--- config.mk ---
export PLATFORM = ihp-sg13g2
export DESIGN_NAME = crc5_check_flat
export DESIGN_NICKNAME = d
export VERILOG_FILES = /design/src/rtl/crc5_check_if.sv /design/src/rtl/crc5_check.sv /design/src/flat_wrapper.sv
export SDC_FILE = /design/constraint.sdc
export NUM_CORES = 1
export LEC_CHECK = 0
export BUFFER_PORTS_ARGS = -buffer_cell sg13g2_buf_1
export CORE_UTILIZATION = 55
export CTS_BUF_LIST = sg13g2_buf_16
export DETAILED_ROUTE_END_ITERATION = 6
export PLACE_DENSITY = 0.8
export SKIP_LAST_GASP = 1
export SYNTH_ARGS = -nofsm -noshare
export SYNTH_HDL_FRONTEND = slang
export SYNTH_SLANG_ARGS = --single-unit
export TNS_END_PERCENT = 100
--- constraint.sdc ---
create_clock -name clk -period 2.2 [get_ports clk]
set_input_delay 0.22 -clock clk [delete_from_list [all_inputs] [get_ports clk]]
set_output_delay 0.22 -clock clk [all_outputs]
set_load 0.02 [all_outputs]
--- src/rtl/crc5_check_if.sv ---
// crc5_check_if: handshake and result bundle for the receive-side USB token
// CRC5 checker.
//   start     : begin a new token field check (honoured in IDLE only)
//   bit_in    : serial line bit, LSB first
//   bit_valid : bit_in carries a valid line bit this cycle
//   abort     : upstream error, discard the field in progress
//   ack       : consumer took the result, releases HOLD
//   busy      : checker in SHIFT or CHECK
//   done      : result valid, held until ack
//   crc_ok    : residual matched (valid while done)
//   crc_err   : residual mismatched (valid while done)
//   addr/endp : captured token address / endpoint
// master = upstream/consumer side, slave = checker.
interface crc5_check_if;
    logic       start;
    logic       bit_in;
    logic       bit_valid;
    logic       abort;
    logic       ack;
    logic       busy;
    logic       done;
    logic       crc_ok;
    logic       crc_err;
    logic [6:0] addr;
    logic [3:0] endp;

    modport master (
        output start, bit_in, bit_valid, abort, ack,
        input  busy, done, crc_ok, crc_err, addr, endp
    );

    modport slave (
        input  start, bit_in, bit_valid, abort, ack,
        output busy, done, crc_ok, crc_err, addr, endp
    );
endinterface

--- src/rtl/crc5_check.sv ---
// crc5_check: receive-side USB token CRC5 checker.
// Takes 11 payload bits (7-bit address + 4-bit endpoint, LSB first) followed
// by the 5 received CRC bits, runs all 16 through the x^5+x^2+1 LFSR and
// compares the final contents with RESIDUAL.
// Ports:
//   clk   : clock
//   rst_n : asynchronous active-low reset
//   bus   : crc5_check_if.slave (start/bit_in/bit_valid/abort/ack in,
//           busy/done/crc_ok/crc_err/addr/endp out)
module crc5_check #(
    parameter logic [4:0] RESIDUAL = 5'b01100
) (
    input  logic         clk,
    input  logic         rst_n,
    crc5_check_if.slave  bus
);

    typedef enum logic [1:0] {IDLE, SHIFT, CHECK, HOLD} state_t;

    state_t      state;
    state_t      state_nx;

    logic [4:0]  s;
    logic [4:0]  cnt;
    logic [10:0] f;
    logic [6:0]  addr_q;
    logic [3:0]  endp_q;
    logic        done_q;
    logic        ok_q;
    logic        err_q;

    logic        accept;
    logic        fb;
    logic [4:0]  s_nx;
    logic [10:0] f_nx;

    // A bit is taken only in SHIFT, and abort wins over bit_valid.
    always_comb begin
        accept = (state == SHIFT) && !bus.abort && bus.bit_valid;
        fb     = s[4] ^ bus.bit_in;
        s_nx   = {s[3], s[2], s[1] ^ fb, s[0], fb};
        f_nx   = {bus.bit_in, f[10:1]};
    end

    // State register
    always_ff @(posedge clk or negedge rst_n) begin
        if (!rst_n) state <= IDLE;
        else        state <= state_nx;
    end

    // Next-state logic
    always_comb begin
        state_nx = state;
        case (state)
            IDLE:  if (bus.start) state_nx = SHIFT;
            SHIFT: begin
                if (bus.abort)                      state_nx = IDLE;
                else if (accept && cnt == 5'd15)    state_nx = CHECK;
            end
            CHECK: state_nx = HOLD;
            HOLD:  if (bus.ack) state_nx = IDLE;
            default: state_nx = IDLE;
        endcase
    end

    // Datapath and result registers
    always_ff @(posedge clk or negedge rst_n) begin
        if (!rst_n) begin
            s      <= '1;
            cnt    <= '0;
            f      <= '0;
            addr_q <= '0;
            endp_q <= '0;
            done_q <= 1'b0;
            ok_q   <= 1'b0;
            err_q  <= 1'b0;
        end else begin
            case (state)
                IDLE: begin
                    if (bus.start) begin
                        s      <= '1;
                        cnt    <= '0;
                        f      <= '0;
                        addr_q <= '0;
                        endp_q <= '0;
                    end
                end
                SHIFT: begin
                    if (bus.abort) begin
                        cnt <= '0;
                    end else if (bus.bit_valid) begin
                        s   <= s_nx;
                        cnt <= cnt + 5'd1;
                        // Only the 11 payload bits enter the field register;
                        // addr/endp track it so they are final after bit 11.
                        if (cnt < 5'd11) begin
                            f      <= f_nx;
                            addr_q <= f_nx[6:0];
                            endp_q <= f_nx[10:7];
                        end
                    end
                end
                CHECK: begin
                    done_q <= 1'b1;
                    ok_q   <= (s == RESIDUAL);
                    err_q  <= (s != RESIDUAL);
                end
                HOLD: begin
                    if (bus.ack) begin
                        done_q <= 1'b0;
                        ok_q   <= 1'b0;
                        err_q  <= 1'b0;
                    end
                end
                default: ;
            endcase
        end
    end

    // Outputs: all decoded from registers only
    always_comb begin
        bus.busy    = (state == SHIFT) || (state == CHECK);
        bus.done    = done_q;
        bus.crc_ok  = ok_q;
        bus.crc_err = err_q;
        bus.addr    = addr_q;
        bus.endp    = endp_q;
    end

endmodule

--- src/flat_wrapper.sv ---
// flat-port wrapper written by rule: the top's interface ports become plain ports
module crc5_check_flat 
#(
    parameter logic [4:0] RESIDUAL = 5'b01100
)
  (clk, rst_n, bus_start, bus_bit_in, bus_bit_valid, bus_abort, bus_ack, bus_busy, bus_done, bus_crc_ok, bus_crc_err, bus_addr, bus_endp);
  crc5_check_if bus_i ();
  input  logic clk;
  input  logic rst_n;
  input wire logic [$bits(bus_i.start)-1:0] bus_start;
  input wire logic [$bits(bus_i.bit_in)-1:0] bus_bit_in;
  input wire logic [$bits(bus_i.bit_valid)-1:0] bus_bit_valid;
  input wire logic [$bits(bus_i.abort)-1:0] bus_abort;
  input wire logic [$bits(bus_i.ack)-1:0] bus_ack;
  output wire logic [$bits(bus_i.busy)-1:0] bus_busy;
  output wire logic [$bits(bus_i.done)-1:0] bus_done;
  output wire logic [$bits(bus_i.crc_ok)-1:0] bus_crc_ok;
  output wire logic [$bits(bus_i.crc_err)-1:0] bus_crc_err;
  output wire logic [$bits(bus_i.addr)-1:0] bus_addr;
  output wire logic [$bits(bus_i.endp)-1:0] bus_endp;
  assign bus_i.start = bus_start;
  assign bus_i.bit_in = bus_bit_in;
  assign bus_i.bit_valid = bus_bit_valid;
  assign bus_i.abort = bus_abort;
  assign bus_i.ack = bus_ack;
  assign bus_busy = bus_i.busy;
  assign bus_done = bus_i.done;
  assign bus_crc_ok = bus_i.crc_ok;
  assign bus_crc_err = bus_i.crc_err;
  assign bus_addr = bus_i.addr;
  assign bus_endp = bus_i.endp;
  crc5_check #(.RESIDUAL(RESIDUAL)) u_core (.clk(clk), .rst_n(rst_n), .bus(bus_i));
endmodule
== Yosys cells after proc, flatten, opt, wreduce, memory -nomap -nowiden ==
Cells that the tools add are included.
Storage, ports and cells
  word-level logic and storage cells: 71
  register bits after elaboration: 37
  output and inout port bits: 15
  bits of input ports: 7
Cells by class
  $add $sub $neg: 1
  multiplexer cells: 32
  magnitude comparators: 1
  equality and inequality tests: 13
  reductions and logical operators: 13
  bitwise operators: 2
Operator list (number)
  2-to-1 mux 11 bit: 4
  2-to-1 mux 5 bit: 6
  2-to-1 mux 7 bit: 4
  case mux 11 bit (2 select lines): 1
  case mux 5 bit (2 select lines): 2
  2-to-1 mux 4 bit: 4
  case mux 7 bit (2 select lines): 1
  equality test 5 x 4 -> 1 bit, second input constant: 2
  inequality test 2 bit, second input constant: 5
  2-to-1 mux 2 bit: 4
  case mux 2 bit (4 select lines): 1
  case mux 4 bit (2 select lines): 1
  inequality test 3 bit, second input constant: 2
  case mux 1 bit (2 select lines): 3
  AND reduction 3 bit: 2
  adder 5 x 1 -> 5 bit, second input constant: 1
  < comparator 5 x 4 -> 1 bit, second input constant: 1
  inequality test 5 x 4 -> 1 bit, second input constant: 1
  AND reduction 5 bit: 1
  equality test 2 bit, second input constant: 2
  AND reduction 4 bit: 1
  nonzero test 2 bit: 2
  logical AND 1 bit: 3
  equality test 2 x 1 -> 1 bit, second input constant: 1
  6 further kinds: 7

== Longest topological paths before layout ==
Gate-level depths: netlist of run 1.
  word-level depth: 7
  depth in mapped cells: 6
  mapped depth without buffers: 4

== Worst setup path after synthesis of run 1 ==
No wires, ideal clock.
  path type: register to register
  start point: register u_core.state[1]
  end point: register u_core.state[1]
  arrival time: 0.893 ns
  clock period less this slack: 1.010 ns
  slack: 1.190 ns
  library setup time: 0.117 ns
  data required time: 2.083 ns
  path buffers: 0
  stages on the path, launching flop included: 5
  path through: dfrbpq_1 nand2b_2 nor3_2 and4_1 a21o_1
On the way
  cells in the longest elaborated chain, start to end: 6
  elaborated cells on any way between the ends: 12
  those cells by class: eq/ne (6); mux (1); reduce/logical (5)
Ends and longest elaborated chain
  start, declared: RTL line crc5_check.sv:20  | state_t state;
  start signal, assigned: RTL line crc5_check.sv:48  | else state <= state_nx;
  equality test 2 x 1 -> 1 bit: RTL line crc5_check.sv:39, crc5_check.sv:54
  logical AND 1 bit (2 in series): RTL line crc5_check.sv:39  | accept = (state == SHIFT) && !bus.abort && bus.bit_valid;
  logical AND 1 bit: RTL line crc5_check.sv:58  | else if (accept && cnt == 5'd15) state_nx = CHECK;
  inequality test 3 bit (no line)
  AND reduction 3 bit (no line)
Parallel ways exist; a longest one is shown, timed or not.
A chain may end at the register's enable or synchronous reset.

== Worst setup path in the final report of run 1 ==
  start point: register u_core.state[0]
  end point: register u_core.addr_q[1], in the netlist u_core.bus.addr[1]
On the way
  cells in the longest elaborated chain, start to end: 3
  elaborated cells on any way between the ends: 9
  those cells by class: eq/ne (5); mux (1); reduce/logical (3)
Ends and longest elaborated chain
  equality test 2 x 1 -> 1 bit or logical NOT 2 bit (tied branches): RTL line crc5_check.sv:78  | case (state)
  inequality test 2 bit (no line) or nonzero test 2 bit (tied branches)
  AND reduction 5 bit (no line)
  end signal, assigned: RTL line crc5_check.sv:98  | addr_q <= f_nx[6:0];
  end, declared: RTL line crc5_check.sv:26  | logic [6:0] addr_q;
Parallel ways exist; a longest one is shown, timed or not.

==> run_results.csv, run 1 <==
group,metric,value,unit
floorplan,die_x,98.78,um
clock_tree,hold_buffers,0,
critical_path,cp_top_family,"compound AO/OA/AOI/OAI gates",
finish,area_delta_synth_final,17.92,%
detailed_routing,num_vias,996,
timing,fanout_violations,0,
timing,setup_viol,0,
power,seqPwrFrac,55.8,%
placed_design,io_buffers,21,
global_route,track_usage,6.081,%
finish,finalNonFillerCells,161,
clock_tree,clkSinkCount,26,
power,p_per_area,466.1,mW/mm^2
detailed_routing,drt_pre_antenna_iters,4,
timing,min_period,1.222,ns
finish,n_fill_cell,178,
critical_path,worst_path_max_delay_cell,"dfrbpq_1",
power,p_sw,0.1980,mW
yosys,yosys_warnings,1,
clock_tree,cts_tree,"done",
finish,fin_area,0.002638,sq mm
power,switching_share,16.10,%
yosys,synth-seq-cells,26,
timing,slew_viol_final,0,
timing,max_freq,818.6,MHz
placed_design,post-place-ws,0.9156,ns
timing,holdWs,0.2705,ns
clock_tree,clkTransAtPathRegs,0.02,ns
floorplan,die-area,0.009757,sq mm
clock_tree,clk_root_buffer_cell,"buf_16",
floorplan,initial_core_util,58.38,%
detailed_routing,vias_per_cell,6.186,
timing,setup_slack,0.9783,ns
global_route,grt_max_degree,9,
timing,period_share,55.53,%
power,pwr-share-comb,5.9,%
critical_path,crit_chain,"nand3b_1 -> a21o_1 -> a21oi_1 -> buf_1 -> o21ai_1",
clock_tree,clk_latency,0.13,ns
power,p_leak,90.62,nW
floorplan,rows,16,
power,p_int,1.032,mW
yosys,syn_area,0.002237,sq mm
detailed_routing,routed_wl,3849,um
floorplan,chipHeight,98.78,um
detailed_routing,dr.first_iter.drc_count,59,
critical_path,cp-start-kind,"flop",
finish,utilization,68.84,%
power,power.share.clock,38.3,%
clock_tree,post_cts.repair.setup_buffers,0,
critical_path,crit_start,"u_core.state[0]$_DFFE_PN0P_",
clock_tree,cts-buffers-inserted,5,
detailed_routing,drc,0,
timing,maxSlewHeadroom,90.66,%
yosys,syn_avg_cell_area,17.34,sq um
clock_tree,h-tree-depth,2,
critical_path,worst-path-buf-inv,1,
critical_path,critical_path_class,"flop to flop",
finish,final_net_count,168,
worst_hold_path,min-delay-start,"bus_bit_in",
detailed_routing,wl_per_cell,23.91,um
detailed_routing,wl_metal3,1419,um
clock_tree,cts_resized,0,
worst_hold_path,hold_path_class,"input pin to flop",
yosys,synth_nets,136,
power,peakVddDrop,1.901,mV
floorplan,tap_cells,0,
timing,tns,0,ns
flow_run,drv_cap,0,
power,p_total,1.230,mW
global_route,grt_pass1_wl,6336,um
detailed_routing,ant_nets,0,
critical_path,worstPathRequired,2.21,ns
finish,num_antenna_cells,0,
global_route,gr-total-overflow,0,
timing,finalClockSkew,0.001579,ns
critical_path,r2r-start,"u_core.state[0]$_DFFE_PN0P_",
global_route,antenna_found_initial,0,
timing,worst_slew_pin_slew,0.2343,ns
floorplan,placeableCoreArea,0.003832,sq mm
global_route,grt_pass1_vias,1012,
placed_design,gp_congestion,0.4455,
critical_path,arrival,1.23,ns
clock_tree,clockBufferDepth,2,
yosys,synthCells,129,
critical_path,crit_fanout,8,
floorplan,ios,22,
critical_path,cp-end-kind,"flop",
status,outcome,"finished, final reports clean",
critical_path,slowest_delay,0.25,ns
yosys,synthFlopType,"dfrbpq_1",
detailed_routing,drt-metal2-wl,2286,um
timing,rsz0062_at_grt,"no",
detailed_routing,wl_metal4,143,um
yosys,ys_types,24,
yosys,ys_seq_area_share,56.93,%
placed_design,hpwl,2791,um
placed_design,place_inst,154,
timing,finalHoldViolCount,0,
finish,drive_gt1_share,4.348,%
placed_design,place_area,0.002400,sq mm
## area by class of cell
class | instances | area, sq um | share of cell area [%]
multi-input combinational | 83 | 829.2 | 31.43
inverter | 16 | 87.09 | 3.301
sequential | 26 | 1274 | 48.28
timing repair buffer | 29 | 210.5 | 7.978
clock inverter | 2 | 10.89 | 0.4127
clock buffer | 5 | 226.8 | 8.597
## cells in the final DEF (no fill, tap or decap), drive strengths merged
cell type  count
and3           1
nand3         13
nor2           2
inv           18
nor2b          1
xnor2          2
nor4           1
a21o          13
and4           1
nand3b         1
nor3           5
dfrbpq        26
buf           34
and2           4
nand4          1
a21oi          3
nand2b         4
nand2          9
o21ai         21
mux2           1
## per-layer routing
layer | vias to the layer above | part of all wire, % | GRT usage [%]
Metal5 | - | 0 | 0
Metal2 | 442 | 59 | 17.76
Metal3 | 29 | 37 | 7.663
Metal1 | 525 | - | -
Metal4 | 0 | 3.7 | 0.2567
## state kept, by name, indices dropped and copies added (netlist names)
register / count
u_core.bus.crc_err: 1
u_core.state: 2
u_core.bus.addr: 6
u_core.bus.crc_ok: 1
u_core.s: 5
u_core.f: 2
u_core.bus.done: 1
u_core.bus.endp: 3
u_core.cnt: 5
## tightest hold or removal path: stages
cell and delay, ns:
buf_1 0.07, nand3_1 0.04, o21ai_1 0.04
## cell usage after synthesis, types with 2 or more instances
cell,n,area [sq um]
dfrbpq_1,26,1274
o21ai_1,21,190.5
inv_1,16,87.09
a21o_1,13,165.1
nand3_1,13,117.9
nand2_1,9,65.32
and2_1,4,36.29
nor3_1,4,36.29
a21oi_1,3,27.22
nand2b_1,3,27.22
buf_1,2,14.52
nor2_1,2,14.52
xnor2_1,2,29.03
## power by group through the flow
| stage | clock [mW] | combinational (mW) | sequential, mW |
|---|---|---|---|
| after floorplan | 0 | 0.0475 | 0.689 |
| after global placement | 0 | 0.0697 | 0.689 |
| after detailed placement | 0 | 0.0726 | 0.690 |
| after CTS | 0.473 | 0.0732 | 0.686 |
| after global routing | 0.496 | 0.0820 | 0.688 |
| final | 0.471 | 0.0725 | 0.686 |
## logic make-up after synthesis
family,Yosys count,share of synthesized area (%)
multiplexers,1,0.8110
AO/OA/AOI/OAI,37,17.11
flip-flops,26,56.93
AND/OR/NAND/NOR,43,17.84
XOR/XNOR,2,1.298
buffers and inverters,20,6.002
## worst paths after layout
check | to | slack, ns | cells past startpoint
max | u_core.bus.addr[1]$_DFFE_PN0P_ | 0.98 | 5
min | u_core.f[10]$_DFFE_PN0P_ | 0.27 | 3
max reg2reg | u_core.bus.addr[1]$_DFFE_PN0P_ | 0.98 | 5
min reg2reg | u_core.s[1]$_DFFE_PN1P_ | 0.29 | 2
max in group asynchronous | u_core.cnt[3]$_DFFE_PN0P_ | 1.31 | 3
min in group asynchronous | u_core.bus.endp[1]$_DFFE_PN0P_ | 0.42 | 1
Power figures use the tool's default switching activity.
==> inputs of run 2 (changes only) <==
Settings changed: CORE_UTILIZATION 55 to 50, PLACE_DENSITY 0.8 to 0.77.
Clock period 2.2 ns to 1.05 ns, I/O delays scaled along.
==> run_results.csv, run 2 (same netlist as run 1, synthesis figures left out) <==
group,metric,value,unit
placed_design,io_buffers,21,
power,switching_share,16.24,%
power,power.share.clock,37.8,%
clock_tree,clkTransAtPathRegs,0.02,ns
finish,n_fill_cell,217,
critical_path,arrival,1.00,ns
clock_tree,cts-buffers-inserted,5,
placed_design,hpwl,3065,um
detailed_routing,wl_metal4,105,um
timing,maxSlewHeadroom,90.35,%
timing,setup_viol,0,
power,seqPwrFrac,55.2,%
global_route,track_usage,5.559,%
finish,final_common_cell,"buf_1",
power,p_leak,109.0,nW
global_route,grt_max_degree,9,
finish,num_antenna_cells,0,
detailed_routing,drc,0,
placed_design,place_inst,163,
global_route,antenna_found_initial,0,
clock_tree,clk_root_buffer_cell,"buf_16",
power,p_int,2.182,mW
detailed_routing,routed_wl,4017,um
status,outcome,"finished, final reports clean",
flow_run,drv_cap,0,
floorplan,tap_cells,0,
floorplan,initial_core_util,52.56,%
floorplan,ios,22,
timing,setup_slack,0.04335,ns
critical_path,critical_path_class,"flop to flop",
finish,largest_reg_flops,6,
clock_tree,clkSinkCount,26,
floorplan,die_x,101.9,um
power,p_sw,0.4233,mW
timing,worst_slew_pin_slew,0.2419,ns
detailed_routing,drt_pre_antenna_iters,4,
detailed_routing,wl_metal3,1593,um
timing,slew_viol_final,0,
floorplan,chipHeight,101.9,um
detailed_routing,dr.first_iter.drc_count,25,
power,pwr-share-comb,7.0,%
timing,finalClockSkew,0.002024,ns
global_route,gr-total-overflow,0,
timing,min_period,1.007,ns
critical_path,cp-start-kind,"flop",
critical_path,worstPathRequired,1.05,ns
finish,final_net_count,182,
finish,finalNonFillerCells,175,
detailed_routing,vias_per_cell,5.971,
detailed_routing,ant_nets,0,
timing,period_share,95.87,%
placed_design,gp_congestion,0.4845,
floorplan,placeableCoreArea,0.004257,sq mm
timing,max_freq,993.4,MHz
critical_path,crit_fanout,7,
finish,area_delta_synth_final,23.60,%
floorplan,die-area,0.01038,sq mm
critical_path,r2r_setup_slack,0.04,ns
detailed_routing,drt-metal2-wl,2319,um
critical_path,cp-end-kind,"flop",
detailed_routing,num_vias,1045,
finish,mostFrequentLayoutCells,"buf_1, dfrbpq_1, o21ai_1",
finish,drive_gt1_share,7.429,%
global_route,grt_pass1_wl,6415,um
power,p_per_area,942.3,mW/mm^2
timing,fanout_violations,0,
timing,finalHoldViolCount,0,
floorplan,rows,17,
global_route,grt_pass1_vias,1034,
placed_design,post-place-ws,0.03534,ns
clock_tree,clockBufferDepth,2,
clock_tree,h-tree-depth,2,
detailed_routing,wl_per_cell,22.95,um
worst_hold_path,hold_path_class,"input pin to flop",
clock_tree,clk_latency,0.13,ns
power,peakVddDrop,8.901,mV
clock_tree,cts_tree,"done",
run 2: cell count changes in the layout (fill, tap and decap cells not counted):
cell	change
dfrbpq_1	-2
buf_1	+10
dfrbpq_2	+2
buf_8	+1
buf_2	+3
run 2: worst max-delay path: stages (launching register included):
cell and delay (ns):
dfrbpq_2 0.19, nand2b_2 0.13, nor3_2 0.16, buf_8 0.11, buf_2 0.10, nand3_1 0.11
o21ai_1 0.06
run 2: stage by stage:
stage | area (sq um) | util (%) | power (mW) | hold WS, ns | setup TNS, ns
finish | 2765 | 64.96 | 2.606 | 0.1597 | 0
global route | 2765 | 64.96 | 2.685 | 0.1809 | -0.0006775
CTS | 2722 | 63.94 | 2.608 | 0.1560 | 0
detailed placement | 2484 | 58.35 | 1.615 | 0.2985 | 0
global placement | 2484 | 58.35 | 1.606 | 0.2748 | 0
floorplan | 2237 | - | 1.544 | 0.2020 | 0
run 2: worst paths after layout:
path	end	cells after the start	start
setup / recovery	u_core.bus.endp[2]$_DFFE_PN0P_	6	u_core.state[1]$_DFFE_PN0P_
hold / removal	u_core.f[10]$_DFFE_PN0P_	3	bus_bit_in
setup reg to reg	u_core.bus.endp[2]$_DFFE_PN0P_	6	u_core.state[1]$_DFFE_PN0P_
hold reg to reg	u_core.bus.addr[0]$_DFFE_PN0P_	2	u_core.bus.addr[0]$_DFFE_PN0P_
max in group asynchronous	u_core.state[0]$_DFFE_PN0P_	2	rst_n
min in group asynchronous	u_core.s[2]$_DFFE_PN1P_	1	rst_n
run 2: metal layers:
layer | share of wire (%) | GRT usage, % | vias up
Metal1 | - | - | 554
Metal2 | 58 | 16.15 | 469
Metal3 | 40 | 7.331 | 22
Metal4 | 2.6 | 0 | 0
Metal5 | 0 | 0 | -
run 2: what timing repair did:
action	in CTS	in global routing
endpoints found under the hold margin	0	0
setup buffers	0	5
endpoints found under the setup margin	0	10
hold buffers	0	0
resized for setup	0	3
run 2: power by group through the flow:
stage	clock (mW)	sequential, mW	combinational, mW
after floorplan	0	1.44	0.0994
after global placement	0	1.44	0.163
after detailed placement	0	1.45	0.169
after CTS	1.00	1.44	0.171
after global routing	1.04	1.44	0.200
final	0.985	1.44	0.182
run 2: layout make-up:
| type | instances | area [sq um] | share of cell area [%] |
|---|---|---|---|
| flip-flops and latches | 26 | 1277 | 46.19 |
| clock inverters | 2 | 10.89 | 0.3937 |
| inverters | 16 | 87.09 | 3.150 |
| clock buffers | 5 | 226.8 | 8.202 |
| multi-input cells | 83 | 829.2 | 29.99 |
| repair buffers | 43 | 333.9 | 12.07 |
==> inputs of run 3 (changes only) <==
Settings changed: REMOVE_ABC_BUFFERS set to 1.
==> run_results.csv, run 3 (same netlist as run 1, synthesis figures left out) <==
group,metric,value,unit
floorplan,ios,22,
floorplan,tap_cells,0,
detailed_routing,routed_wl,3902,um
global_route,grt_pass1_vias,965,
power,peakVddDrop,7.381,mV
clock_tree,clockBufferDepth,2,
timing,worst_slew_pin_slew,0.2312,ns
placed_design,place_area,0.002491,sq mm
floorplan,die_x,101.9,um
finish,final_net_count,181,
clock_tree,clk_root_buffer_cell,"buf_16",
detailed_routing,drc,0,
flow_run,drv_cap,0,
critical_path,cp-end-kind,"flop",
timing,maxSlewHeadroom,90.78,%
critical_path,arrival,0.98,ns
detailed_routing,drt_pre_antenna_iters,4,
clock_tree,clkSinkCount,26,
clock_tree,clk_latency,0.13,ns
clock_tree,clkTransAtPathRegs,0.02,ns
clock_tree,h-tree-depth,2,
placed_design,gp_congestion,0.4635,
global_route,grt_pass1_wl,6148,um
detailed_routing,wl_metal4,91,um
floorplan,chipHeight,101.9,um
detailed_routing,ant_nets,0,
global_route,track_usage,5.420,%
detailed_routing,vias_per_cell,5.822,
clock_tree,cts_tree,"done",
critical_path,cp-start-kind,"flop",
timing,slew_viol_final,0,
critical_path,worstPathRequired,1.07,ns
detailed_routing,dr.first_iter.drc_count,89,
critical_path,critical_path_class,"flop to flop",
timing,finalClockSkew,0.0003902,ns
timing,holdWs,0.1744,ns
power,p_total,2.604,mW
timing,period_share,91.68,%
timing,finalHoldViolCount,0,
critical_path,crit_fanout,5,
power,p_per_area,941.3,mW/mm^2
finish,num_antenna_cells,0,
finish,largest_reg_flops,6,
finish,area_delta_synth_final,23.68,%
global_route,antenna_found_initial,0,
worst_hold_path,hold_path_class,"input pin to flop",
floorplan,die-area,0.01038,sq mm
global_route,gr-total-overflow,0,
timing,max_freq,1039,MHz
finish,final_common_cell,"buf_1",
timing,setup_viol,0,
clock_tree,cts-buffers-inserted,5,
placed_design,io_buffers,21,
detailed_routing,wl_metal3,1491,um
timing,fanout_violations,0,
status,outcome,"finished, final reports clean",
floorplan,placeableCoreArea,0.004257,sq mm
finish,mostFrequentLayoutCells,"buf_1, dfrbpq_1, o21ai_1",
detailed_routing,num_vias,1013,
detailed_routing,wl_per_cell,22.43,um
finish,fin_area,0.002767,sq mm
detailed_routing,drt-metal2-wl,2319,um
finish,drive_gt1_share,7.471,%
floorplan,initial_core_util,52.56,%
timing,rsz0062_at_grt,"no",
power,p_leak,108.3,nW
global_route,grt_max_degree,9,
floorplan,rows,17,
timing,min_period,0.9626,ns
placed_design,hpwl,2946,um
==> run 3: cell types whose count changed in the layout (fill, tap and decap cells not counted), sizes merged <==
cell	delta
buf	-1
==> run 3: metrics by stage <==
stage / setup TNS (ns) / utilization (%) / std cells / setup WS, ns
floorplan: -0.1681 / - / 125 / -0.08428
global placement: 0 / 58.53 / 164 / 0.07471
detailed placement: 0 / 58.53 / 164 / 0.006573
CTS: 0 / 64.15 / 171 / 0.04979
global route: 0 / 65.00 / 174 / 0.01542
finish: 0 / 65.00 / 174 / 0.08735
==> run 3: area by class of cell <==
class	instances	area, sq um
Timing Repair Buffer	42	332.0
Multi-Input combinational cell	83	834.6
Clock buffer	5	226.8
Inverter	16	87.09
Fill cell	219	1490
Clock inverter	2	10.89
Sequential cell	26	1276
==> run 3: critical path, cell delays in order (launching register included) <==
cell	delay, ns
dfrbpq_1	0.19
nand2b_2	0.13
nor3_2	0.15
buf_1	0.10
and4_1	0.18
a21o_1	0.08
==> run 3: what timing repair did <==
| action | CTS | global route |
|---|---|---|
| resized for setup | 1 | 4 |
| pin swaps | 0 | 1 |
| setup buffers | 0 | 3 |
| hold buffers | 0 | 0 |
| setup endpoints to repair | 1 | 11 |
| endpoints found under the hold margin | 0 | 0 |
==> run 3: worst paths after layout <==
| path | end | start | cells after the start | slack (ns) |
|---|---|---|---|---|
| hold / removal | u_core.f[10]$_DFFE_PN0P_ | bus_bit_in | 3 | 0.17 |
| setup reg to reg | u_core.cnt[4]$_DFFE_PN0P_ | u_core.state[1]$_DFFE_PN0P_ | 5 | 0.09 |
| min in group asynchronous | u_core.f[10]$_DFFE_PN0P_ | rst_n | 1 | 0.21 |
| max in group asynchronous | u_core.bus.done$_DFFE_PN0P_ | rst_n | 2 | 0.54 |
| setup / recovery | u_core.cnt[4]$_DFFE_PN0P_ | u_core.state[1]$_DFFE_PN0P_ | 5 | 0.09 |
| hold reg to reg | u_core.bus.addr[3]$_DFFE_PN0P_ | u_core.bus.addr[4]$_DFFE_PN0P_ | 2 | 0.30 |
==> run 3: metal layers <==
| layer | GRT usage [%] | share of wire, % |
|---|---|---|
| Metal5 | 0 | 0 |
| Metal2 | 15.83 | 59 |
| Metal3 | 7.091 | 38 |
| Metal4 | 0 | 2.3 |
==> run 3: power breakdown <==
group,internal [mW],switching [mW],total [mW]
registers,1.41,0.0245,1.43
logic,0.0752,0.111,0.186
clock network,0.699,0.286,0.985
